Note: the PDK is modified. The flow below ran on IHP SG13G2 with a modified .lib file, in which the cells' delays, pin capacitances and power were randomly rescaled. The results are therefore not those of the original IHP SG13G2. The other PDK files (.lef, .gds, wire RC) are unchanged.

===== config.mk =====
export PLATFORM = ihp-sg13g2
export DESIGN_NAME = b_74138_scan_ctrl_flat
export DESIGN_NICKNAME = d
export VERILOG_FILES = /design/src/rtl/b_74138_scan_ctrl_if.sv /design/src/rtl/b_74138_scan_ctrl.sv /design/src/flat_wrapper.sv
export SDC_FILE = /design/constraint.sdc
export NUM_CORES = 1
export LEC_CHECK = 0
export ABC_AREA = 1
export BUFFER_PORTS_ARGS = -buffer_cell sg13g2_buf_2
export CORE_MARGIN = 22
export CORE_UTILIZATION = 45
export DETAILED_ROUTE_END_ITERATION = 6
export GPL_TIMING_DRIVEN = 0
export LIB_FILES = /design/modified/sg13g2_stdcell_typ_1p20V_25C.lib
export PLACE_DENSITY = 0.66
export SYNTH_ARGS = -nofsm -noshare
export SYNTH_HDL_FRONTEND = slang
export SYNTH_SLANG_ARGS = --single-unit

===== constraint.sdc =====
create_clock -name clk_i -period 2.95 [get_ports clk_i]
set_input_delay 0 -clock clk_i [delete_from_list [all_inputs] [get_ports clk_i]]
set_output_delay 0 -clock clk_i [all_outputs]
set_load 0.01 [all_outputs]

===== src/rtl/b_74138_scan_ctrl_if.sv =====
// Bus bundle for the 74138 scan sequencer: scan control inputs from the
// host side and the decoder-facing select/enable outputs.
// Optional macro SCAN_CTRL_DESC_EN adds the dir_i scan-direction input.
interface b_74138_scan_ctrl_if #(
   parameter int DWELL_W = 8
);
   logic               start_i;
   logic               stop_i;
   logic               oneshot_i;
   logic [7:0]         mask_i;
   logic [DWELL_W-1:0] dwell_i;
`ifdef SCAN_CTRL_DESC_EN
   logic               dir_i;
`endif
   logic               select_a_o;
   logic               select_b_o;
   logic               select_c_o;
   logic               g1_en_o;
   logic               g2a_en_n_o;
   logic               g2b_en_n_o;
   logic [2:0]         chan_o;
   logic               busy_o;
   logic               done_o;

   // Host side: issues scan commands, observes decoder pins and status.
   modport master (
`ifdef SCAN_CTRL_DESC_EN
      output dir_i,
`endif
      output start_i, stop_i, oneshot_i, mask_i, dwell_i,
      input  select_a_o, select_b_o, select_c_o,
      input  g1_en_o, g2a_en_n_o, g2b_en_n_o,
      input  chan_o, busy_o, done_o
   );

   // Sequencer side.
   modport slave (
`ifdef SCAN_CTRL_DESC_EN
      input  dir_i,
`endif
      input  start_i, stop_i, oneshot_i, mask_i, dwell_i,
      output select_a_o, select_b_o, select_c_o,
      output g1_en_o, g2a_en_n_o, g2b_en_n_o,
      output chan_o, busy_o, done_o
   );
endinterface


===== src/rtl/b_74138_scan_ctrl.sv =====
// Registered scan sequencer for a 74138 3-to-8 decoder. Steps through the
// channels enabled in a mask, inserting BLANK_CYCLES of disabled enables
// before each channel's dwell so selects never move while enabled.
// Optional macro SCAN_CTRL_DESC_EN: adds dir_i for descending scans.
module b_74138_scan_ctrl #(
   parameter int DWELL_W      = 8,
   parameter int BLANK_CYCLES = 1   // legal range 1..15
) (
   input logic                 clk_i,
   input logic                 rst_n_i,
   b_74138_scan_ctrl_if.slave  bus
);

   typedef enum logic [1:0] {
      ST_IDLE  = 2'd0,
      ST_BLANK = 2'd1,
      ST_DWELL = 2'd2
   } state_t;

   localparam logic [3:0] BLANK_LOAD = 4'(BLANK_CYCLES - 1);

   state_t             state_q, state_d;
   logic [2:0]         chan_q, chan_d;
   logic [7:0]         mask_q, mask_d;
   logic [DWELL_W-1:0] dwell_q, dwell_d;
   logic               oneshot_q, oneshot_d;
   logic [3:0]         blank_cnt_q, blank_cnt_d;
   logic [DWELL_W-1:0] dwell_cnt_q, dwell_cnt_d;
   logic               g1_en_q, g1_en_d;
   logic               g2_en_n_q, g2_en_n_d;
   logic               busy_q, busy_d;
   logic               done_q, done_d;

   // Channel-ordering helpers
   logic [2:0] first_asc, next_asc;
   logic [2:0] first_chan, next_chan;
   logic       pass_done;

   // Ascending order: lowest set bit of the incoming mask, and the next set
   // bit above the current channel (wrapping 7->0; offset 8 lands on itself).
   always_comb begin
      first_asc = 3'd0;
      for (int i = 7; i >= 0; i--) begin
         if (bus.mask_i[i]) first_asc = 3'(i);
      end
      next_asc = chan_q;
      for (int i = 8; i >= 1; i--) begin
         if (mask_q[chan_q + 3'(i)]) next_asc = chan_q + 3'(i);
      end
   end

`ifdef SCAN_CTRL_DESC_EN
   logic       dir_q, dir_d;
   logic [2:0] first_desc, next_desc;

   // Descending order: highest set bit first, next set bit below (0->7 wrap).
   always_comb begin
      first_desc = 3'd0;
      for (int i = 0; i <= 7; i++) begin
         if (bus.mask_i[i]) first_desc = 3'(i);
      end
      next_desc = chan_q;
      for (int i = 8; i >= 1; i--) begin
         if (mask_q[chan_q - 3'(i)]) next_desc = chan_q - 3'(i);
      end
   end

   // Direction select: a pass ends when the order wraps or repeats.
   always_comb begin
      dir_d      = dir_q;
      first_chan = bus.dir_i ? first_desc : first_asc;
      next_chan  = dir_q ? next_desc : next_asc;
      pass_done  = dir_q ? (next_desc >= chan_q) : (next_asc <= chan_q);
      if (state_q == ST_IDLE && bus.start_i && !bus.stop_i && bus.mask_i != 8'd0)
         dir_d = bus.dir_i;
   end

   // Latched scan direction.
   always_ff @(posedge clk_i or negedge rst_n_i) begin
      if (!rst_n_i) dir_q <= 1'b0;
      else          dir_q <= dir_d;
   end
`else
   // Ascending-only build.
   always_comb begin
      first_chan = first_asc;
      next_chan  = next_asc;
      pass_done  = (next_asc <= chan_q);
   end
`endif

   // Next-state logic; stop_i overrides everything, output flops follow state_d.
   always_comb begin
      state_d     = state_q;
      chan_d      = chan_q;
      mask_d      = mask_q;
      dwell_d     = dwell_q;
      oneshot_d   = oneshot_q;
      blank_cnt_d = blank_cnt_q;
      dwell_cnt_d = dwell_cnt_q;
      done_d      = 1'b0;

      case (state_q)
         ST_IDLE: begin
            chan_d = 3'd0;
            if (bus.start_i && bus.mask_i != 8'd0) begin
               state_d     = ST_BLANK;
               chan_d      = first_chan;
               mask_d      = bus.mask_i;
               dwell_d     = bus.dwell_i;
               oneshot_d   = bus.oneshot_i;
               blank_cnt_d = BLANK_LOAD;
            end
         end
         ST_BLANK: begin
            if (blank_cnt_q == 4'd0) begin
               state_d     = ST_DWELL;
               // A dwell of 0 behaves as a single enabled cycle.
               dwell_cnt_d = (dwell_q == '0) ? '0 : dwell_q - DWELL_W'(1);
            end else begin
               blank_cnt_d = blank_cnt_q - 4'd1;
            end
         end
         ST_DWELL: begin
            if (dwell_cnt_q == '0) begin
               if (pass_done && oneshot_q) begin
                  state_d = ST_IDLE;
                  chan_d  = 3'd0;
                  done_d  = 1'b1;
               end else begin
                  state_d     = ST_BLANK;
                  chan_d      = next_chan;
                  blank_cnt_d = BLANK_LOAD;
               end
            end else begin
               dwell_cnt_d = dwell_cnt_q - DWELL_W'(1);
            end
         end
         default: begin
            state_d = ST_IDLE;
            chan_d  = 3'd0;
         end
      endcase

      if (bus.stop_i) begin
         state_d = ST_IDLE;
         chan_d  = 3'd0;
         done_d  = 1'b0;
      end

      g1_en_d   = (state_d == ST_DWELL);
      g2_en_n_d = (state_d != ST_DWELL);
      busy_d    = (state_d != ST_IDLE);
   end

   // State, latched parameters, counters and registered outputs.
   always_ff @(posedge clk_i or negedge rst_n_i) begin
      if (!rst_n_i) begin
         state_q     <= ST_IDLE;
         chan_q      <= 3'd0;
         mask_q      <= 8'd0;
         dwell_q     <= '0;
         oneshot_q   <= 1'b0;
         blank_cnt_q <= 4'd0;
         dwell_cnt_q <= '0;
         g1_en_q     <= 1'b0;
         g2_en_n_q   <= 1'b1;
         busy_q      <= 1'b0;
         done_q      <= 1'b0;
      end else begin
         state_q     <= state_d;
         chan_q      <= chan_d;
         mask_q      <= mask_d;
         dwell_q     <= dwell_d;
         oneshot_q   <= oneshot_d;
         blank_cnt_q <= blank_cnt_d;
         dwell_cnt_q <= dwell_cnt_d;
         g1_en_q     <= g1_en_d;
         g2_en_n_q   <= g2_en_n_d;
         busy_q      <= busy_d;
         done_q      <= done_d;
      end
   end

   assign bus.select_a_o = chan_q[0];
   assign bus.select_b_o = chan_q[1];
   assign bus.select_c_o = chan_q[2];
   assign bus.chan_o     = chan_q;
   assign bus.g1_en_o    = g1_en_q;
   assign bus.g2a_en_n_o = g2_en_n_q;
   assign bus.g2b_en_n_o = g2_en_n_q;
   assign bus.busy_o     = busy_q;
   assign bus.done_o     = done_q;

endmodule


===== src/flat_wrapper.sv =====
// flat-port wrapper written by rule: the top's interface ports become plain ports
module b_74138_scan_ctrl_flat 
#(
   parameter int DWELL_W      = 8,
   parameter int BLANK_CYCLES = 1                       
)
  (clk_i, rst_n_i, bus_start_i, bus_stop_i, bus_oneshot_i, bus_mask_i, bus_dwell_i, bus_select_a_o, bus_select_b_o, bus_select_c_o, bus_g1_en_o, bus_g2a_en_n_o, bus_g2b_en_n_o, bus_chan_o, bus_busy_o, bus_done_o);
  b_74138_scan_ctrl_if #(.DWELL_W(DWELL_W)) bus_i ();
  input logic clk_i;
  input logic rst_n_i;
  input wire logic [$bits(bus_i.start_i)-1:0] bus_start_i;
  input wire logic [$bits(bus_i.stop_i)-1:0] bus_stop_i;
  input wire logic [$bits(bus_i.oneshot_i)-1:0] bus_oneshot_i;
  input wire logic [$bits(bus_i.mask_i)-1:0] bus_mask_i;
  input wire logic [$bits(bus_i.dwell_i)-1:0] bus_dwell_i;
  output wire logic [$bits(bus_i.select_a_o)-1:0] bus_select_a_o;
  output wire logic [$bits(bus_i.select_b_o)-1:0] bus_select_b_o;
  output wire logic [$bits(bus_i.select_c_o)-1:0] bus_select_c_o;
  output wire logic [$bits(bus_i.g1_en_o)-1:0] bus_g1_en_o;
  output wire logic [$bits(bus_i.g2a_en_n_o)-1:0] bus_g2a_en_n_o;
  output wire logic [$bits(bus_i.g2b_en_n_o)-1:0] bus_g2b_en_n_o;
  output wire logic [$bits(bus_i.chan_o)-1:0] bus_chan_o;
  output wire logic [$bits(bus_i.busy_o)-1:0] bus_busy_o;
  output wire logic [$bits(bus_i.done_o)-1:0] bus_done_o;
  assign bus_i.start_i = bus_start_i;
  assign bus_i.stop_i = bus_stop_i;
  assign bus_i.oneshot_i = bus_oneshot_i;
  assign bus_i.mask_i = bus_mask_i;
  assign bus_i.dwell_i = bus_dwell_i;
  assign bus_select_a_o = bus_i.select_a_o;
  assign bus_select_b_o = bus_i.select_b_o;
  assign bus_select_c_o = bus_i.select_c_o;
  assign bus_g1_en_o = bus_i.g1_en_o;
  assign bus_g2a_en_n_o = bus_i.g2a_en_n_o;
  assign bus_g2b_en_n_o = bus_i.g2b_en_n_o;
  assign bus_chan_o = bus_i.chan_o;
  assign bus_busy_o = bus_i.busy_o;
  assign bus_done_o = bus_i.done_o;
  b_74138_scan_ctrl #(.DWELL_W(DWELL_W), .BLANK_CYCLES(BLANK_CYCLES)) u_core (.clk_i(clk_i), .rst_n_i(rst_n_i), .bus(bus_i));
endmodule

===== ihp-sg13g2_excerpts/config.mk =====
# Some lines of ihp-sg13g2/config.mk
# A value set with ?= is a default, which the design's own settings replace.
export DONT_USE_CELLS += \
sg13g2_lgcp_1 \
sg13g2_sighold \
sg13g2_slgcp_1 \
sg13g2_dfrbp_2
export CORE_MARGIN ?= 17.5
export PLACE_DENSITY ?= 0.65
export MIN_ROUTING_LAYER    ?= Metal2
export MAX_ROUTING_LAYER    ?= Metal5

===== ihp-sg13g2_excerpts/tech.lef =====
# Some lines of ihp-sg13g2/lef/sg13g2_tech.lef
LAYER Metal2
  TYPE ROUTING ;
  DIRECTION VERTICAL ;
  PITCH 0.48 ;
  WIDTH 0.20 ;
END Metal2
LAYER Metal3
  TYPE ROUTING ;
  DIRECTION HORIZONTAL ;
  PITCH 0.42 ;
  WIDTH 0.20 ;
END Metal3
LAYER Metal4
  TYPE ROUTING ;
  DIRECTION VERTICAL ;
  PITCH 0.48 ;
  WIDTH 0.20 ;
END Metal4
LAYER Metal5
  TYPE ROUTING ;
  DIRECTION HORIZONTAL ;
  PITCH 0.42 ;
  WIDTH 0.20 ;
END Metal5
# Some lines of ihp-sg13g2/lef/sg13g2_stdcell.lef
SITE CoreSite
  CLASS CORE ;
  SIZE 0.48 BY 3.78 ;
END CoreSite

===== ihp-sg13g2_excerpts/setRC.tcl =====
# Some lines of ihp-sg13g2/setRC.tcl
# kohm/um and pF/um, for estimates until the routed wires are extracted.
set_layer_rc -layer Metal2 -resistance 2.53519E-03 -capacitance 1.69121E-04
set_layer_rc -layer Metal3 -resistance 1.54329E-03 -capacitance 1.82832E-04
set_layer_rc -layer Metal4 -resistance 6.31424E-04 -capacitance 1.66454E-04
set_layer_rc -layer Metal5 -resistance 6.84051E-04 -capacitance 8.57431E-05
set_wire_rc -signal -resistance 2.07259E-03 -capacitance 1.73072E-04
set_wire_rc -clock -resistance 2.48603E-03 -capacitance 1.44812E-04

===== ihp-sg13g2_excerpts/modified/cells.lib =====
/* modified .lib (not the original values) */
/* An excerpt, not the whole library; the values are the modified ones that the flow read. Cells:
   for some kinds of gate, the type with the most total area after synthesis of the first run. Some
   cells of the worst setup path after synthesis of the first run are included. Delay tables are
   given for some arcs of that path, cut to the rows and columns near its slews and loads. Where
   several tables fit an arc's edges, the slowest sets its delay; tables that set no delay on this
   path are left out. Further tables are examples, with their first few index points only.
   Everything else is left out. */
/* /design/modified/sg13g2_stdcell_typ_1p20V_25C.lib (modified) */
library (sg13g2_stdcell_typ_1p20V_25C) {
  delay_model : table_lookup;
  capacitive_load_unit (1,pf);
  leakage_power_unit : "1pW";
  time_unit : "1ns";
  voltage_unit : "1V";
  input_threshold_pct_fall : 50;
  input_threshold_pct_rise : 50;
  nom_voltage : 1.2;
  output_threshold_pct_fall : 50;
  output_threshold_pct_rise : 50;
  slew_lower_threshold_pct_fall : 20;
  slew_lower_threshold_pct_rise : 20;
  slew_upper_threshold_pct_fall : 80;
  slew_upper_threshold_pct_rise : 80;
  power_lut_template (POWER_7x7ds1) {
    variable_1 : input_transition_time;
    variable_2 : total_output_net_capacitance;
  }
  lu_table_template (TIMING_DELAY_7x7ds1) {
    variable_1 : input_net_transition;
    variable_2 : total_output_net_capacitance;
  }
  power_lut_template (passive_POWER_7x1ds1) {
    variable_1 : input_transition_time;
  }
  cell (sg13g2_a21oi_1) {
    area : 9.072;
    cell_leakage_power : 80.1339;
    pin (Y) {
      direction : "output";
      function : "!((A1*A2)+B1)";
      max_capacitance : 0.3;
    }
    pin (A1) {
      direction : "input";
      capacitance : 0.0030742;
    }
    pin (A2) {
      direction : "input";
      capacitance : 0.00311048;
    }
    pin (B1) {
      direction : "input";
      capacitance : 0.00293586;
    }
  }
  cell (sg13g2_a21oi_2) {
    area : 14.5152;
    pin (Y) {
      direction : "output";
      function : "!((A1*A2)+B1)";
      max_capacitance : 0.6;
      timing () {
        related_pin : "B1";
        timing_sense : negative_unate;
        timing_type : combinational;
        when : "(A1 * !A2)";
        cell_fall (TIMING_DELAY_7x7ds1) {
          index_1 ("0.0186, 0.0966");
          index_2 ("0.001, 0.0468, 0.078");
          values ( \
            "0.0206418, 0.0761271, 0.111775", \
            "0.0406463, 0.123588, 0.162347" \
          );
        }
      }
    }
    pin (A1) {
      direction : "input";
      capacitance : 0.0059293;
    }
    pin (A2) {
      direction : "input";
      capacitance : 0.00620189;
    }
    pin (B1) {
      direction : "input";
      capacitance : 0.00575291;
    }
  }
  cell (sg13g2_and2_1) {
    area : 9.072;
    cell_leakage_power : 108.712;
    pin (X) {
      direction : "output";
      function : "(A*B)";
      max_capacitance : 0.3;
      timing () {
        related_pin : "B";
        timing_sense : positive_unate;
        timing_type : combinational;
        cell_fall (TIMING_DELAY_7x7ds1) {
          index_1 ("0.0186, 0.0966");
          index_2 ("0.001, 0.0234, 0.039");
          values ( \
            "0.0559148, 0.107348, 0.139246", \
            "0.088603, 0.141065, 0.173095" \
          );
        }
      }
    }
    pin (A) {
      direction : "input";
      capacitance : 0.00226288;
    }
    pin (B) {
      direction : "input";
      capacitance : 0.00225715;
    }
  }
  cell (sg13g2_buf_8) {
    area : 23.5872;
    cell_leakage_power : 609.567;
    pin (X) {
      direction : "output";
      function : "A";
      max_capacitance : 2.4;
      timing () {
        related_pin : "A";
        timing_sense : positive_unate;
        timing_type : combinational;
        cell_fall (TIMING_DELAY_7x7ds1) {
          index_1 ("0.0186, 0.0966");
          index_2 ("0.001, 0.1872, 0.312");
          values ( \
            "0.0535847, 0.109296, 0.139657", \
            "0.0851683, 0.141908, 0.17232" \
          );
        }
      }
    }
    pin (A) {
      direction : "input";
      capacitance : 0.00762354;
    }
  }
  cell (sg13g2_dfrbpq_1) {
    area : 48.9888;
    cell_leakage_power : 316.52;
    pin (Q) {
      direction : "output";
      function : "IQ";
      max_capacitance : 0.3;
      timing () {
        related_pin : "CLK";
        timing_sense : non_unate;
        timing_type : rising_edge;
        cell_rise (TIMING_DELAY_7x7ds1) {
          index_1 ("0.0186, 0.0966");
          index_2 ("0.001, 0.0234, 0.039");
          values ( \
            "0.161001, 0.228203, 0.272818", \
            "0.199699, 0.267493, 0.312228" \
          );
        }
      }
    }
    pin (CLK) {
      direction : "input";
      capacitance : 0.00279738;
      internal_power () {
        rise_power (passive_POWER_7x1ds1) {
          index_1 ("0.0186, 0.0966");
          values ( \
            "0.0169016, 0.0163106" \
          );
        }
      }
    }
    pin (D) {
      direction : "input";
      capacitance : 0.00143382;
    }
    pin (RESET_B) {
      direction : "input";
      capacitance : 0.00513753;
    }
    ff (IQ,IQN) {
      clear : "RESET_B'";
      clocked_on : "CLK";
      next_state : "D";
    }
  }
  cell (sg13g2_inv_1) {
    area : 5.4432;
    cell_leakage_power : 59.853;
    pin (Y) {
      direction : "output";
      function : "!(A)";
      max_capacitance : 0.3;
      internal_power () {
        related_pin : "A";
        rise_power (POWER_7x7ds1) {
          index_1 ("0.0186, 0.0966");
          index_2 ("0.001, 0.0234");
          values ( \
            "0.0019587, 0.00251876", \
            "0.00195812, 0.002207" \
          );
        }
      }
    }
    pin (A) {
      direction : "input";
      capacitance : 0.00275275;
    }
  }
  cell (sg13g2_inv_4) {
    area : 10.8864;
    pin (Y) {
      direction : "output";
      function : "!(A)";
      max_capacitance : 1.2;
      timing () {
        related_pin : "A";
        timing_sense : negative_unate;
        timing_type : combinational;
        cell_fall (TIMING_DELAY_7x7ds1) {
          index_1 ("0.0186, 0.0966");
          index_2 ("0.001, 0.0936");
          values ( \
            "0.0126864, 0.0562492", \
            "0.0249446, 0.0917881" \
          );
        }
      }
    }
    pin (A) {
      direction : "input";
      capacitance : 0.0107723;
    }
  }
  cell (sg13g2_mux2_1) {
    area : 18.144;
    cell_leakage_power : 216.778;
    pin (X) {
      direction : "output";
      function : "(!S*A0)+(S*A1)";
      max_capacitance : 0.3;
      timing () {
        related_pin : "A0";
        timing_sense : positive_unate;
        timing_type : combinational;
        cell_rise (TIMING_DELAY_7x7ds1) {
          index_1 ("0.0186, 0.0966, 0.174");
          index_2 ("0.001, 0.0234");
          values ( \
            "0.115088, 0.217964", \
            "0.166823, 0.270183", \
            "0.202027, 0.306689" \
          );
        }
      }
    }
    pin (A0) {
      direction : "input";
      capacitance : 0.00333666;
    }
    pin (A1) {
      direction : "input";
      capacitance : 0.00346153;
    }
    pin (S) {
      direction : "input";
      capacitance : 0.00606037;
    }
  }
  cell (sg13g2_nand2_1) {
    area : 7.2576;
    cell_leakage_power : 107.244;
    pin (Y) {
      direction : "output";
      function : "!(A*B)";
      max_capacitance : 0.3;
      timing () {
        related_pin : "A";
        timing_sense : negative_unate;
        timing_type : combinational;
        cell_rise (TIMING_DELAY_7x7ds1) {
          index_1 ("0.0186, 0.0966, 0.174");
          index_2 ("0.001, 0.0234");
          values ( \
            "0.0304421, 0.116393", \
            "0.0585655, 0.173547", \
            "0.0726003, 0.218833" \
          );
        }
      }
    }
    pin (A) {
      direction : "input";
      capacitance : 0.00268391;
    }
    pin (B) {
      direction : "input";
      capacitance : 0.00276965;
    }
  }
  cell (sg13g2_nor2_1) {
    area : 7.2576;
    cell_leakage_power : 91.2159;
    pin (Y) {
      direction : "output";
      function : "!(A+B)";
      max_capacitance : 0.3;
      internal_power () {
        related_pin : "B";
        rise_power (POWER_7x7ds1) {
          index_1 ("0.0186, 0.0966");
          index_2 ("0.001, 0.0234, 0.039");
          values ( \
            "0.00429406, 0.00509722, 0.00510204", \
            "0.0041337, 0.0046103, 0.00467858" \
          );
        }
      }
    }
    pin (A) {
      direction : "input";
      capacitance : 0.00279743;
    }
    pin (B) {
      direction : "input";
      capacitance : 0.00268554;
    }
  }
  cell (sg13g2_nor3_1) {
    area : 9.072;
    pin (Y) {
      direction : "output";
      function : "!(A+B+C)";
      max_capacitance : 0.3;
      timing () {
        related_pin : "C";
        timing_sense : negative_unate;
        timing_type : combinational;
        cell_rise (TIMING_DELAY_7x7ds1) {
          index_1 ("0.0186, 0.0966, 0.174");
          index_2 ("0.001, 0.0234, 0.039");
          values ( \
            "0.0505724, 0.235431, 0.361116", \
            "0.0735338, 0.262494, 0.388672", \
            "0.0886859, 0.290395, 0.416285" \
          );
        }
      }
    }
    pin (A) {
      direction : "input";
      capacitance : 0.0027701;
    }
    pin (B) {
      direction : "input";
      capacitance : 0.00278048;
    }
    pin (C) {
      direction : "input";
      capacitance : 0.00266686;
    }
  }
  cell (sg13g2_o21ai_1) {
    area : 9.072;
    cell_leakage_power : 135.505;
    pin (Y) {
      direction : "output";
      function : "!((A1+A2)*B1)";
      max_capacitance : 0.3;
      timing () {
        related_pin : "A1";
        timing_sense : negative_unate;
        timing_type : combinational;
        cell_rise (TIMING_DELAY_7x7ds1) {
          index_1 ("0.0186, 0.0966, 0.174");
          index_2 ("0.001, 0.0234");
          values ( \
            "0.0835519, 0.279534", \
            "0.119185, 0.32004", \
            "0.142355, 0.354706" \
          );
        }
      }
    }
    pin (A1) {
      direction : "input";
      capacitance : 0.00333783;
    }
    pin (A2) {
      direction : "input";
      capacitance : 0.00330719;
    }
    pin (B1) {
      direction : "input";
      capacitance : 0.00317753;
    }
  }
  cell (sg13g2_xnor2_1) {
    area : 14.5152;
    cell_leakage_power : 157.761;
    pin (Y) {
      direction : "output";
      function : "!(A^B)";
      max_capacitance : 0.3;
      timing () {
        related_pin : "A";
        timing_sense : non_unate;
        timing_type : combinational;
        cell_rise (TIMING_DELAY_7x7ds1) {
          index_1 ("0.0186, 0.0966");
          index_2 ("0.001, 0.0234, 0.039");
          values ( \
            "0.055484, 0.190143, 0.281874", \
            "0.0835766, 0.222955, 0.315057" \
          );
        }
      }
    }
    pin (A) {
      direction : "input";
      capacitance : 0.00539692;
    }
    pin (B) {
      direction : "input";
      capacitance : 0.00488478;
    }
  }
}

(results with the modified .lib)
The excerpt's cells in the synthesized netlist of the first run:

Cells by type
* dfrbpq_1: number 37, total area 1812.6 um2
* nor2_1: number 109, total area 791.1 um2
* inv_1: number 74, total area 402.8 um2
* a21oi_1: number 38, total area 344.7 um2
* nor3_1: number 20, total area 181.4 um2
* mux2_1: number 7, total area 127.0 um2
* buf_8: number 5, total area 117.9 um2
* xnor2_1: number 8, total area 116.1 um2
* nand2_1: number 12, total area 87.1 um2
* a21oi_2: number 3, total area 43.5 um2
* and2_1: number 3, total area 27.2 um2
* inv_4: number 1, total area 10.9 um2
* o21ai_1: number 1, total area 9.1 um2
* other types (13): number 80, total area 812.7 um2
* all cells: number 398, total area 4884.2 um2

Cell delays on the worst setup path before layout of the first run:

OpenSTA, ideal clock, no wires.

* kind: register -> register
* clock arrival at the launching flip-flop: 0.0000 ns

Arcs
* dfrbpq_1: arc CLK -> Q, edge in and out rise -> rise, slew at the input 0.0000 ns, fanout 3, output load 0.0198 pF, arc delay 0.2080 ns
* buf_8: arc A -> X, edge in and out rise -> rise, slew at the input 0.0920 ns, fanout 8, output load 0.0380 pF, arc delay 0.0902 ns
* inv_4: arc A -> Y, edge in and out rise -> fall, slew at the input 0.0300 ns, fanout 3, output load 0.0157 pF, arc delay 0.0219 ns
* buf_8: arc A -> X, edge in and out fall -> fall, slew at the input 0.0157 ns, fanout 10, output load 0.0321 pF, arc delay 0.0617 ns
* nor2_1: arc B -> Y, edge in and out fall -> rise, slew at the input 0.0233 ns, fanout 1, output load 0.0028 pF, arc delay 0.0435 ns
* nor2_1: arc B -> Y, edge in and out rise -> fall, slew at the input 0.0390 ns, fanout 2, output load 0.0048 pF, arc delay 0.0345 ns
* and2_1: arc B -> X, edge in and out fall -> fall, slew at the input 0.0274 ns, fanout 2, output load 0.0056 pF, arc delay 0.0702 ns
* nor3_1: arc B -> Y, edge in and out fall -> rise, slew at the input 0.0263 ns, fanout 2, output load 0.0080 pF, arc delay 0.1256 ns
* nor2_2: arc A -> Y, edge in and out rise -> fall, slew at the input 0.1291 ns, fanout 2, output load 0.0053 pF, arc delay 0.0591 ns
* inv_1: arc A -> Y, edge in and out fall -> rise, slew at the input 0.0367 ns, fanout 2, output load 0.0086 pF, arc delay 0.0380 ns
* a21oi_2: arc B1 -> Y, edge in and out rise -> fall, slew at the input 0.0359 ns, fanout 1, output load 0.0026 pF, arc delay 0.0272 ns
* nor2b_1: arc A -> Y, edge in and out fall -> rise, slew at the input 0.0353 ns, fanout 1, output load 0.0053 pF, arc delay 0.0609 ns
* (+2 left out)
* nor2_2: arc B -> Y, edge in and out rise -> fall, slew at the input 0.0378 ns, fanout 3, output load 0.0101 pF, arc delay 0.0347 ns
* nor3_1: arc C -> Y, edge in and out fall -> rise, slew at the input 0.0274 ns, fanout 1, output load 0.0028 pF, arc delay 0.0681 ns
* inv_1: arc A -> Y, edge in and out rise -> fall, slew at the input 0.0701 ns, fanout 1, output load 0.0024 pF, arc delay 0.0292 ns
* nor2b_2: arc B_N -> Y, edge in and out fall -> fall, slew at the input 0.0189 ns, fanout 1, output load 0.0026 pF, arc delay 0.0665 ns
* nor2b_1: arc A -> Y, edge in and out fall -> rise, slew at the input 0.0214 ns, fanout 1, output load 0.0054 pF, arc delay 0.0571 ns
* nor2b_2: arc A -> Y, edge in and out rise -> fall, slew at the input 0.0582 ns, fanout 5, output load 0.0155 pF, arc delay 0.0478 ns
* nor2_2: arc B -> Y, edge in and out fall -> rise, slew at the input 0.0387 ns, fanout 1, output load 0.0053 pF, arc delay 0.0461 ns
* nor2_2: arc B -> Y, edge in and out rise -> fall, slew at the input 0.0433 ns, fanout 8, output load 0.0249 pF, arc delay 0.0569 ns
* inv_2: arc A -> Y, edge in and out fall -> rise, slew at the input 0.0463 ns, fanout 3, output load 0.0083 pF, arc delay 0.0277 ns
* nor2b_1: arc A -> Y, edge in and out rise -> fall, slew at the input 0.0229 ns, fanout 1, output load 0.0026 pF, arc delay 0.0247 ns
* nor2_1: arc B -> Y, edge in and out fall -> rise, slew at the input 0.0212 ns, fanout 1, output load 0.0028 pF, arc delay 0.0432 ns
* inv_1: arc A -> Y, edge in and out rise -> fall, slew at the input 0.0396 ns, fanout 1, output load 0.0014 pF, arc delay 0.0206 ns

* data arrival time: 1.4387 ns
* data required time: 2.8316 ns
* path slack: 1.3930 ns

(results with the modified .lib)
==> results of run 1 <==
where the power goes:
group / internal (mW) / switching, mW
clock network: 0.205 / 0.112
logic: 0.611 / 0.427
registers: 1.38 / 0.0632
synth_stat cells:
master	n
and2_1	3
o21ai_1	1
a21o_1	1
xor2_1	3
nor4_1	2
inv_4	1
nand2b_1	1
nor2b_2	7
nor3_1	20
a21oi_2	3
mux2_1	7
nor2_2	20
buf_8	5
nand3_1	3
nor3_2	1
inv_2	3
xnor2_1	8
nand2_1	12
dfrbpq_1	37
nor2b_1	28
buf_1	6
nand3b_1	1
a22oi_1	4
nor2_1	109
a21oi_1	38
inv_1	74
cell families (layout without fill, tap and decap cells):
kind of cell    Yosys count  after routing
buf+inv                  89            157
mux                       7              7
compound gates           47             47
simple gates            207            207
flops                    37             37
xor+xnor                 11             11
through the flow:
step / util / std cells
global placement: 0.488 / 429
global route: 0.529 / 466
floorplan: - / 398
finish: 0.529 / 466
detailed placement: 0.498 / 443
CTS: 0.526 / 464
state kept, by name, summed over array words and instances, names as in the netlist:
signal	flops
u_core.dwell_cnt_q	8
u_core.dwell_q	8
u_core.mask_q	8
u_core.blank_cnt_q	4
u_core.bus.chan_o	3
u_core.bus.busy_o	1
u_core.bus.done_o	1
u_core.bus.g1_en_o	1
u_core.bus.g2a_en_n_o	1
u_core.oneshot_q	1
u_core.state_q	1
area by class of cell:
cell class / instances / area (sq um) / area share
sequential: 37 / 1810 / 0.324
timing repair buffer: 56 / 562 / 0.101
clock buffer: 9 / 131 / 0.0234
inverter: 78 / 435 / 0.0778
buffer: 11 / 161 / 0.0289
multi-input combinational: 272 / 2470 / 0.442
clock inverter: 3 / 16.3 / 0.00292
critical path, stage by stage, from the launching register on:
cell and delay, ns:
dfrbpq_1 0.23, buf_8 0.08, buf_1 0.15, xnor2_1 0.21, nor2_1 0.07, nor2_2 0.06, nor2_2 0.05, nor2_2 0.07
inv_1 0.04, a21oi_2 0.07, nor2b_1 0.04, nor2_2 0.05, nor2_2 0.03, nor2_2 0.07, nor2_1 0.04, nor2_1 0.05
nor2_1 0.04, nor2b_1 0.07, nor2b_2 0.09, nor2_2 0.04, nor2_2 0.13, inv_2 0.05, nor2b_1 0.05, nor2_1 0.04
inv_1 0.02
how the worst max path moves through the flow:
stage / from / end / slack, ns / cells past startpoint
3_3_place_gp: u_core.bus.chan_o[1]$_DFFE_PN0P_ / u_core.blank_cnt_q[1]$_DFFE_PN0P_ / 1.20 / 23
6_report: u_core.bus.chan_o[1]$_DFFE_PN0P_ / u_core.blank_cnt_q[1]$_DFFE_PN0P_ / 0.99 / 24
3_5_place_dp: u_core.bus.chan_o[1]$_DFFE_PN0P_ / u_core.blank_cnt_q[1]$_DFFE_PN0P_ / 1.01 / 24
5_1_grt: u_core.bus.chan_o[1]$_DFFE_PN0P_ / u_core.blank_cnt_q[1]$_DFFE_PN0P_ / 0.76 / 25
4_1_cts: u_core.bus.chan_o[1]$_DFFE_PN0P_ / u_core.blank_cnt_q[1]$_DFFE_PN0P_ / 0.98 / 24
2_1_floorplan: u_core.bus.chan_o[0]$_DFFE_PN0P_ / u_core.blank_cnt_q[1]$_DFFE_PN0P_ / 1.39 / 25
layer usage:
layer   vias to the layer above  global-route usage  routed length (um)
Metal1                     1377                   -                   -
Metal2                     1049               0.157                4960
Metal3                       25              0.0838                3500
Metal4                        0             0.00298                 268
Metal5                        -                   0                   0
placed cells by master (no fill, tap or decap), types with 2 or more instances in the layout:
master         instances
nor2_2                20
dfrbpq_1              37
a22oi_1                4
inv_1                 77
buf_1                 20
nor4_1                 2
buf_2                 31
nand3_1                3
buf_8                  5
and2_1                 3
xor2_1                 3
buf_4                  9
a21oi_2                3
nor2_1               109
xnor2_1                8
a21oi_1               38
nor2b_1               28
nor3_1                20
mux2_1                 7
dlygate4sd3_1         11
nand2_1               12
nor2b_2                7
inv_2                  3
==> results.yml, run 1 <==
power_and_ir_drop:
  p_leak_nw: 247
  power-per-cell-area_nw_per_um2: 501
  vdd_ir_drop_max_v: 0.00321
  finalPower_mw: 2.80
synth:
  yosys-top-cells-area: "dfrbpq_1 (37%), nor2_1 (16%), inv_1 (8.2%), a21oi_1 (7.1%), nor2b_1 (5.2%)"
  synth.top_cell.area_share: 0.371
  ys_types: 26
  synth_seq_cells: 37
  yosys.area_share.xor_xnor: 0.0327
  synthSimpleGateAreaFrac: 0.355
  syn-num-nets: 419
  muxShareOfSynthArea: 0.0260
  post-synth-top-area-cell: "dfrbpq_1"
  syn_inst: 398
  synth_comb_area_leader: "simple AND/OR/NAND/NOR gates"
  yosysWarnings: 1
  synth_compound_area_frac: 0.0928
  ys_seq_area_frac: 0.371
  syn_area_sq_um: 4880
  synth_area_per_cell_sq_um: 12.3
min_path:
  hold_path.class: "in -> reg"
  holdCritStartpoint: "bus_dwell_i[4]"
  hold_end: "u_core.dwell_q[4]$_DFFE_PN0P_"
  whs_path_depth: 2
sta:
  hold-worst-slack_ns: 0.0425
  slew_headroom: 0.854
  setup_viol: 0
  rsz0062_at_grt: "false"
  min_period_ns: 1.96
  fmax_ghz: 0.511
  worst_pin_slew_ns: 0.365
  final_hold_viol_count: 0
  worst_slack_ns: 0.994
  fin_setup_tns_ns: 0
  drv_fanout: 0
  fin_crit_sh: 0.663
  skew_ns: 0.00544
  finalMaxSlewViolations: 0
floorplan:
  die_y_um: 148
  core_sq_um: 10600
  io_pins: 32
  tapCellCount: 0
  rows: 27
  die-area_sq_um: 22000
  dieWidth_um: 148
  start_util: 0.462
global_route:
  grt_max_degree: 9
  antenna_found_initial: 0
  gr-usage-all-layers: 0.0585
  grt_pass1_vias: 2493
  grt_pass1_wl_um: 14600
  grt-ovfl-total: 0
route:
  vias: 2451
  drt-total-wl_um: 8740
  drtIter0Drc: 74
  routed_wire_length_per_instance_um: 18.7
  drc: 0
  ant_nets: 0
  first_pass_iters: 4
  via_per_inst: 5.26
clocking:
  ctsResizeCount: 0
  clk_pin_slew_ns: 0.04
  hold_buffers: 9
  root_buffer: "buf_4"
  cts.sinks: 37
  clk-insertion-delay-late_ns: 0.19
  post-cts-setup-buffer-count: 0
  cts-buffers-inserted: 9
  clk_path_buf_depth: 2
  cts_tree: "done"
  h-tree-depth: 3
critical_path:
  critPathArrivalTime_ns: 2.02
  worst-r2r-cell-count: 24
  cp.required_ns: 3.02
  cp_max_fo: 8
  r2r_slack_ns: 0.99
  timing.rr.start: "u_core.bus.chan_o[1]$_DFFE_PN0P_"
  worst_setup_path_start_kind: "flop"
  r2r-end: "u_core.blank_cnt_q[1]$_DFFE_PN0P_"
  worstSetupEndpointType: "flop"
  crit_type: "reg -> reg"
layout:
  nFillCells: 649
  post-route-cell-area_sq_um: 5590
  final_nets: 486
  n_antenna_cell: 0
  syn_to_final_growth_pct: 14.5
  drive_above_1_share: 0.172
place:
  gp_congestion: 0.503
  port-buffer-count: 31
  placement.cell_area_sq_um: 5270
  place_hpwl_um: 6890
  dpl_worst_slack_ns: 1.01
flow_run:
  drv_cap: 0
status:
  status: "finished clean"
(Power assumes the default switching activity.)
==> inputs of run 2 (changes only) <==
==> constraint.sdc (replaced) <==
create_clock -name clk_i -period 2 [get_ports clk_i]
set_input_delay 0 -clock clk_i [delete_from_list [all_inputs] [get_ports clk_i]]
set_output_delay 0 -clock clk_i [all_outputs]
set_load 0.01 [all_outputs]
(results with the modified .lib)
==> run 2 against run 1 <==
- non-clock buffer count up 7
- global-route usage did not move
- combinational power grew 51%
- sequential cell count unchanged
- first-iteration DRC count shrank 14%
- clock skew hardly changed
==> results.yml, run 2 (same netlist as run 1, synthesis figures left out) <==
status:
  status: "finished clean"
sta:
  slew_headroom: 0.851
  fin_crit_sh: 0.919
  drv_fanout: 0
  setup_viol: 0
  worst_pin_slew_ns: 0.374
  hold-worst-slack_ns: 0.0426
  fin_setup_tns_ns: 0
  final_hold_viol_count: 0
  min_period_ns: 1.84
  finalMaxSlewViolations: 0
  skew_ns: 0.00568
  fmax_ghz: 0.544
power_and_ir_drop:
  seqPwrFrac: 0.511
  p_leak_nw: 244
  power.share.clock: 0.112
  p_comb_frac: 0.377
  power-per-cell-area_nw_per_um2: 735
  p_int_mw: 3.28
  p_switching_mw: 0.899
  finalPower_mw: 4.18
  swShare: 0.215
  vdd_ir_drop_max_v: 0.00473
route:
  drc: 0
  drtIter0Drc: 64
  drt-total-wl_um: 8830
  first_pass_iters: 4
  routed_wire_length_per_instance_um: 18.7
  vias: 2494
  via_per_inst: 5.27
  ant_nets: 0
place:
  placement.cell_area_sq_um: 5270
  gp_congestion: 0.503
  place_hpwl_um: 6890
  port-buffer-count: 31
critical_path:
  crit_type: "reg -> reg"
  worst_path_dominant_cell_family: "simple AND/OR/NAND/NOR gates"
  worstSetupEndpointType: "flop"
  cp_max_fo: 8
  worst_path_most_repeated_cell: "nor2b_1"
  crit_buf_inv: 6
  crit_slowest_cell: "dfrbpq_2"
  cpPeakStageDelay_ns: 0.20
  critPathArrivalTime_ns: 1.91
  worst_setup_path_start_kind: "flop"
  cp.required_ns: 2.07
layout:
  post-route-cell-area_sq_um: 5680
  final_core_util: 0.537
  final_nets: 493
  final_common_cell: "nor2_1"
  n_antenna_cell: 0
  drive_above_1_share: 0.192
  most-common-layout-cells: "nor2_1 (106), inv_1 (77), a21oi_1 (38)"
  syn_to_final_growth_pct: 16.3
  nFillCells: 650
  reg_top3: "u_core.dwell_cnt_q (8), u_core.dwell_q (8), u_core.mask_q (8)"
floorplan:
  core_sq_um: 10600
  tapCellCount: 0
  die_y_um: 148
  rows: 27
  dieWidth_um: 148
  io_pins: 32
  die-area_sq_um: 22000
  start_util: 0.462
clocking:
  root_buffer: "buf_4"
  cts_tree: "done"
  cts-buffers-inserted: 9
  cts.sinks: 37
  clk_path_buf_depth: 2
  h-tree-depth: 3
  clk-insertion-delay-late_ns: 0.18
  clk_pin_slew_ns: 0.04
global_route:
  grt-ovfl-total: 0
  antenna_found_initial: 0
  grt_pass1_vias: 2493
  grt_pass1_wl_um: 14600
  gr-usage-all-layers: 0.0585
  grt_max_degree: 9
flow_run:
  drv_cap: 0
min_path:
  hold_path.class: "in -> reg"
==> run 2: final timing paths <==
| kind | cells after the start | start | endpoint | slack [ns] |
|---|---|---|---|---|
| max in group asynchronous | 4 | rst_n_i | u_core.dwell_q[7]$_DFFE_PN0P_ | 1.39 |
| min in group asynchronous | 2 | rst_n_i | u_core.dwell_cnt_q[6]$_DFFE_PN0P_ | 0.13 |
| setup reg to reg | 26 | u_core.bus.chan_o[0]$_DFFE_PN0P_ | u_core.bus.chan_o[1]$_DFFE_PN0P_ | 0.16 |
| hold / removal | 2 | bus_dwell_i[4] | u_core.dwell_q[4]$_DFFE_PN0P_ | 0.04 |
| setup / recovery | 26 | u_core.bus.chan_o[0]$_DFFE_PN0P_ | u_core.bus.chan_o[1]$_DFFE_PN0P_ | 0.16 |
| hold reg to reg | 2 | u_core.oneshot_q$_DFFE_PN0P_ | u_core.oneshot_q$_DFFE_PN0P_ | 0.29 |
==> run 2: metal layers <==
metal,global-route usage,up-vias,wire length [um]
Metal5,0,-,0
Metal4,0.00298,0,317
Metal3,0.0838,37,3540
Metal1,-,1391,-
Metal2,0.157,1066,4970
==> run 2: what timing repair did <==
action	4_1_cts	5_1_grt
setup buffers	0	7
gates resized for setup	0	12
hold buffers	9	2
endpoints found under the hold margin	13	2
endpoints found under the setup margin	0	10
==> run 2: area by class of cell <==
class	instances	area [sq um]	share of cell area
multi-input cells	272	2500	0.439
flip-flops and latches	37	1820	0.320
plain buffers	11	161	0.0284
repair buffers	63	626	0.110
clock buffers	9	131	0.0230
inverters	78	435	0.0766
clock inverters	3	16.3	0.00287
==> run 2: power groups by stage <==
| stage | logic, mW | clock network [mW] | registers, mW |
|---|---|---|---|
| 5_1_grt | 1.73 | 0.509 | 2.15 |
| 4_1_cts | 1.53 | 0.480 | 2.13 |
| 2_1_floorplan | 1.25 | 0 | 2.13 |
| 3_5_place_dp | 1.50 | 0 | 2.14 |
| 6_report | 1.57 | 0.469 | 2.13 |
| 3_3_place_gp | 1.46 | 0 | 2.14 |
==> run 2: through the flow <==
stage / instances / setup WS (ns)
finish: 473 / 0.161
global route: 473 / -0.0122
CTS: 464 / 0.0347
detailed placement: 443 / 0.0627
global placement: 429 / 0.245
floorplan: 398 / 0.443
==> inputs of run 3 (changes only) <==
--- a/config.mk
+++ b/config.mk
@@ -8,11 +8,11 @@
 export ABC_AREA = 1
 export BUFFER_PORTS_ARGS = -buffer_cell sg13g2_buf_2
 export CORE_MARGIN = 22
-export CORE_UTILIZATION = 45
+export CORE_UTILIZATION = 50
 export DETAILED_ROUTE_END_ITERATION = 6
 export GPL_TIMING_DRIVEN = 0
 export LIB_FILES = /design/modified/sg13g2_stdcell_typ_1p20V_25C.lib
-export PLACE_DENSITY = 0.66
+export PLACE_DENSITY = 0.72
 export SYNTH_ARGS = -nofsm -noshare
 export SYNTH_HDL_FRONTEND = slang
 export SYNTH_SLANG_ARGS = --single-unit
(results with the modified .lib)
==> run 3 against run 2 <==
- non-clock buffer count is 3 lower
- register-to-register slack hardly changed
- power is 1.0% higher
- clock power hardly changed
- die area is 7.1% lower
- largest cell class unchanged
==> results.yml, run 3 (same netlist as run 1, synthesis figures left out) <==
clocking:
  root_buffer: "buf_4"
  clk_path_buf_depth: 2
  clk-insertion-delay-late_ns: 0.18
  cts.sinks: 37
  h-tree-depth: 3
  cts-buffers-inserted: 9
  cts_tree: "done"
  clk_pin_slew_ns: 0.04
sta:
  fin_setup_tns_ns: 0
  final_hold_viol_count: 0
  fmax_ghz: 0.542
  setup_viol: 0
  hold-worst-slack_ns: 0.0433
  worst_slack_ns: 0.155
  min_period_ns: 1.84
  fin_crit_sh: 0.922
  finalMaxSlewViolations: 0
  slew_headroom: 0.835
  skew_ns: 0.00393
  worst_pin_slew_ns: 0.413
  drv_fanout: 0
place:
  dpl_worst_slack_ns: 0.0173
  dp_cells: 443
  place_hpwl_um: 7240
  placement.cell_area_sq_um: 5270
  gp_congestion: 0.494
  port-buffer-count: 31
global_route:
  antenna_found_initial: 0
  gr-usage-all-layers: 0.0661
  grt_pass1_vias: 2568
  grt_pass1_wl_um: 15000
  grt-ovfl-total: 0
  grt_max_degree: 9
layout:
  n_antenna_cell: 0
  final_nets: 490
  final_core_util: 0.612
  reg_top3: "u_core.dwell_cnt_q (8), u_core.dwell_q (8), u_core.mask_q (8)"
  final_cells: 470
  most-common-layout-cells: "nor2_1 (108), inv_1 (77), a21oi_1 (37), dfrbpq_1 (37), buf_2 (34)"
  syn_to_final_growth_pct: 16.5
  post-route-cell-area_sq_um: 5690
  final_common_cell: "nor2_1"
  drive_above_1_share: 0.194
critical_path:
  crit_type: "reg -> reg"
  critPathArrivalTime_ns: 1.91
  worst_setup_path_start_kind: "flop"
  critPathLaunch: "u_core.bus.chan_o[0]$_DFFE_PN0P_"
  crit_slowest_cell: "dfrbpq_1"
  cp.required_ns: 2.07
  worstSetupEndpointType: "flop"
  cp_max_fo: 8
  timing.rr.start: "u_core.bus.chan_o[0]$_DFFE_PN0P_"
  cpPeakStageDelay_ns: 0.20
  worst_path_most_repeated_cell: "nor2_1"
floorplan:
  io_pins: 32
  die-area_sq_um: 20400
  start_util: 0.525
  die_y_um: 143
  rows: 25
  dieWidth_um: 143
  tapCellCount: 0
  core_sq_um: 9300
power_and_ir_drop:
  p_switching_mw: 0.925
  power-per-cell-area_nw_per_um2: 742
  p_int_mw: 3.29
  swShare: 0.219
  seqPwrFrac: 0.507
  power.share.clock: 0.112
  vdd_ir_drop_max_v: 0.00780
  finalPower_mw: 4.22
  p_leak_nw: 191
  p_comb_frac: 0.382
flow_run:
  drv_cap: 0
route:
  via_per_inst: 5.36
  first_pass_iters: 4
  drtIter0Drc: 123
  highest_layer: "Metal4"
  ant_nets: 0
  dr_wl_metal3_um: 3750
  drc: 0
  metal4WireLength_um: 228
  routed_wire_length_per_instance_um: 19.4
  drt-total-wl_um: 9110
  wl_metal2_um: 5130
  vias: 2521
min_path:
  holdCritStartpoint: "bus_dwell_i[5]"
  hold_path.class: "in -> reg"
status:
  status: "finished clean"
-- run 3: what timing repair did --
action,in CTS,in global routing
resized for setup,0,11
setup buffers,0,3
endpoints found under the setup margin,0,10
endpoints found under the hold margin,16,0
hold buffers,12,0
-- run 3: area by class of cell --
class,count,area (sq um)
repair buffers,60,630
clock inverters,3,16.3
multi-input cells,272,2500
plain buffers,11,161
fillers,528,3610
clock buffers,9,131
inverters,78,435
flip-flops and latches,37,1810
-- run 3: final timing paths --
kind	slack, ns	cells past startpoint	endpoint
min in group asynchronous	0.30	2	u_core.bus.chan_o[2]$_DFFE_PN0P_
hold reg to reg	0.28	1	u_core.bus.done_o$_DFF_PN0_
setup reg to reg	0.16	25	u_core.blank_cnt_q[2]$_DFFE_PN0P_
max in group asynchronous	1.27	4	u_core.mask_q[4]$_DFFE_PN0P_
hold / removal	0.04	2	u_core.dwell_q[5]$_DFFE_PN0P_
setup / recovery	0.16	25	u_core.blank_cnt_q[2]$_DFFE_PN0P_
-- run 3: per-layer routing --
metal   up-vias  track usage
Metal4        0            0
Metal1     1383            -
Metal5        -            0
Metal3       40       0.0983
Metal2     1098        0.176
-- run 3: worst max-delay path, delay by kind of cell (launching register included) --
| kind | cells | cell delay (ns) |
|---|---|---|
| buf+inv | 6 | 0.36 |
| flops | 1 | 0.20 |
| simple gates | 19 | 1.17 |
-- run 3: power by group through the flow --
stage,clock network [mW],logic [mW],registers (mW)
4_1_cts,0.481,1.55,2.14
3_5_place_dp,0,1.52,2.15
2_1_floorplan,0,1.25,2.13
5_1_grt,0.506,1.76,2.16
6_report,0.471,1.61,2.14
3_3_place_gp,0,1.46,2.15
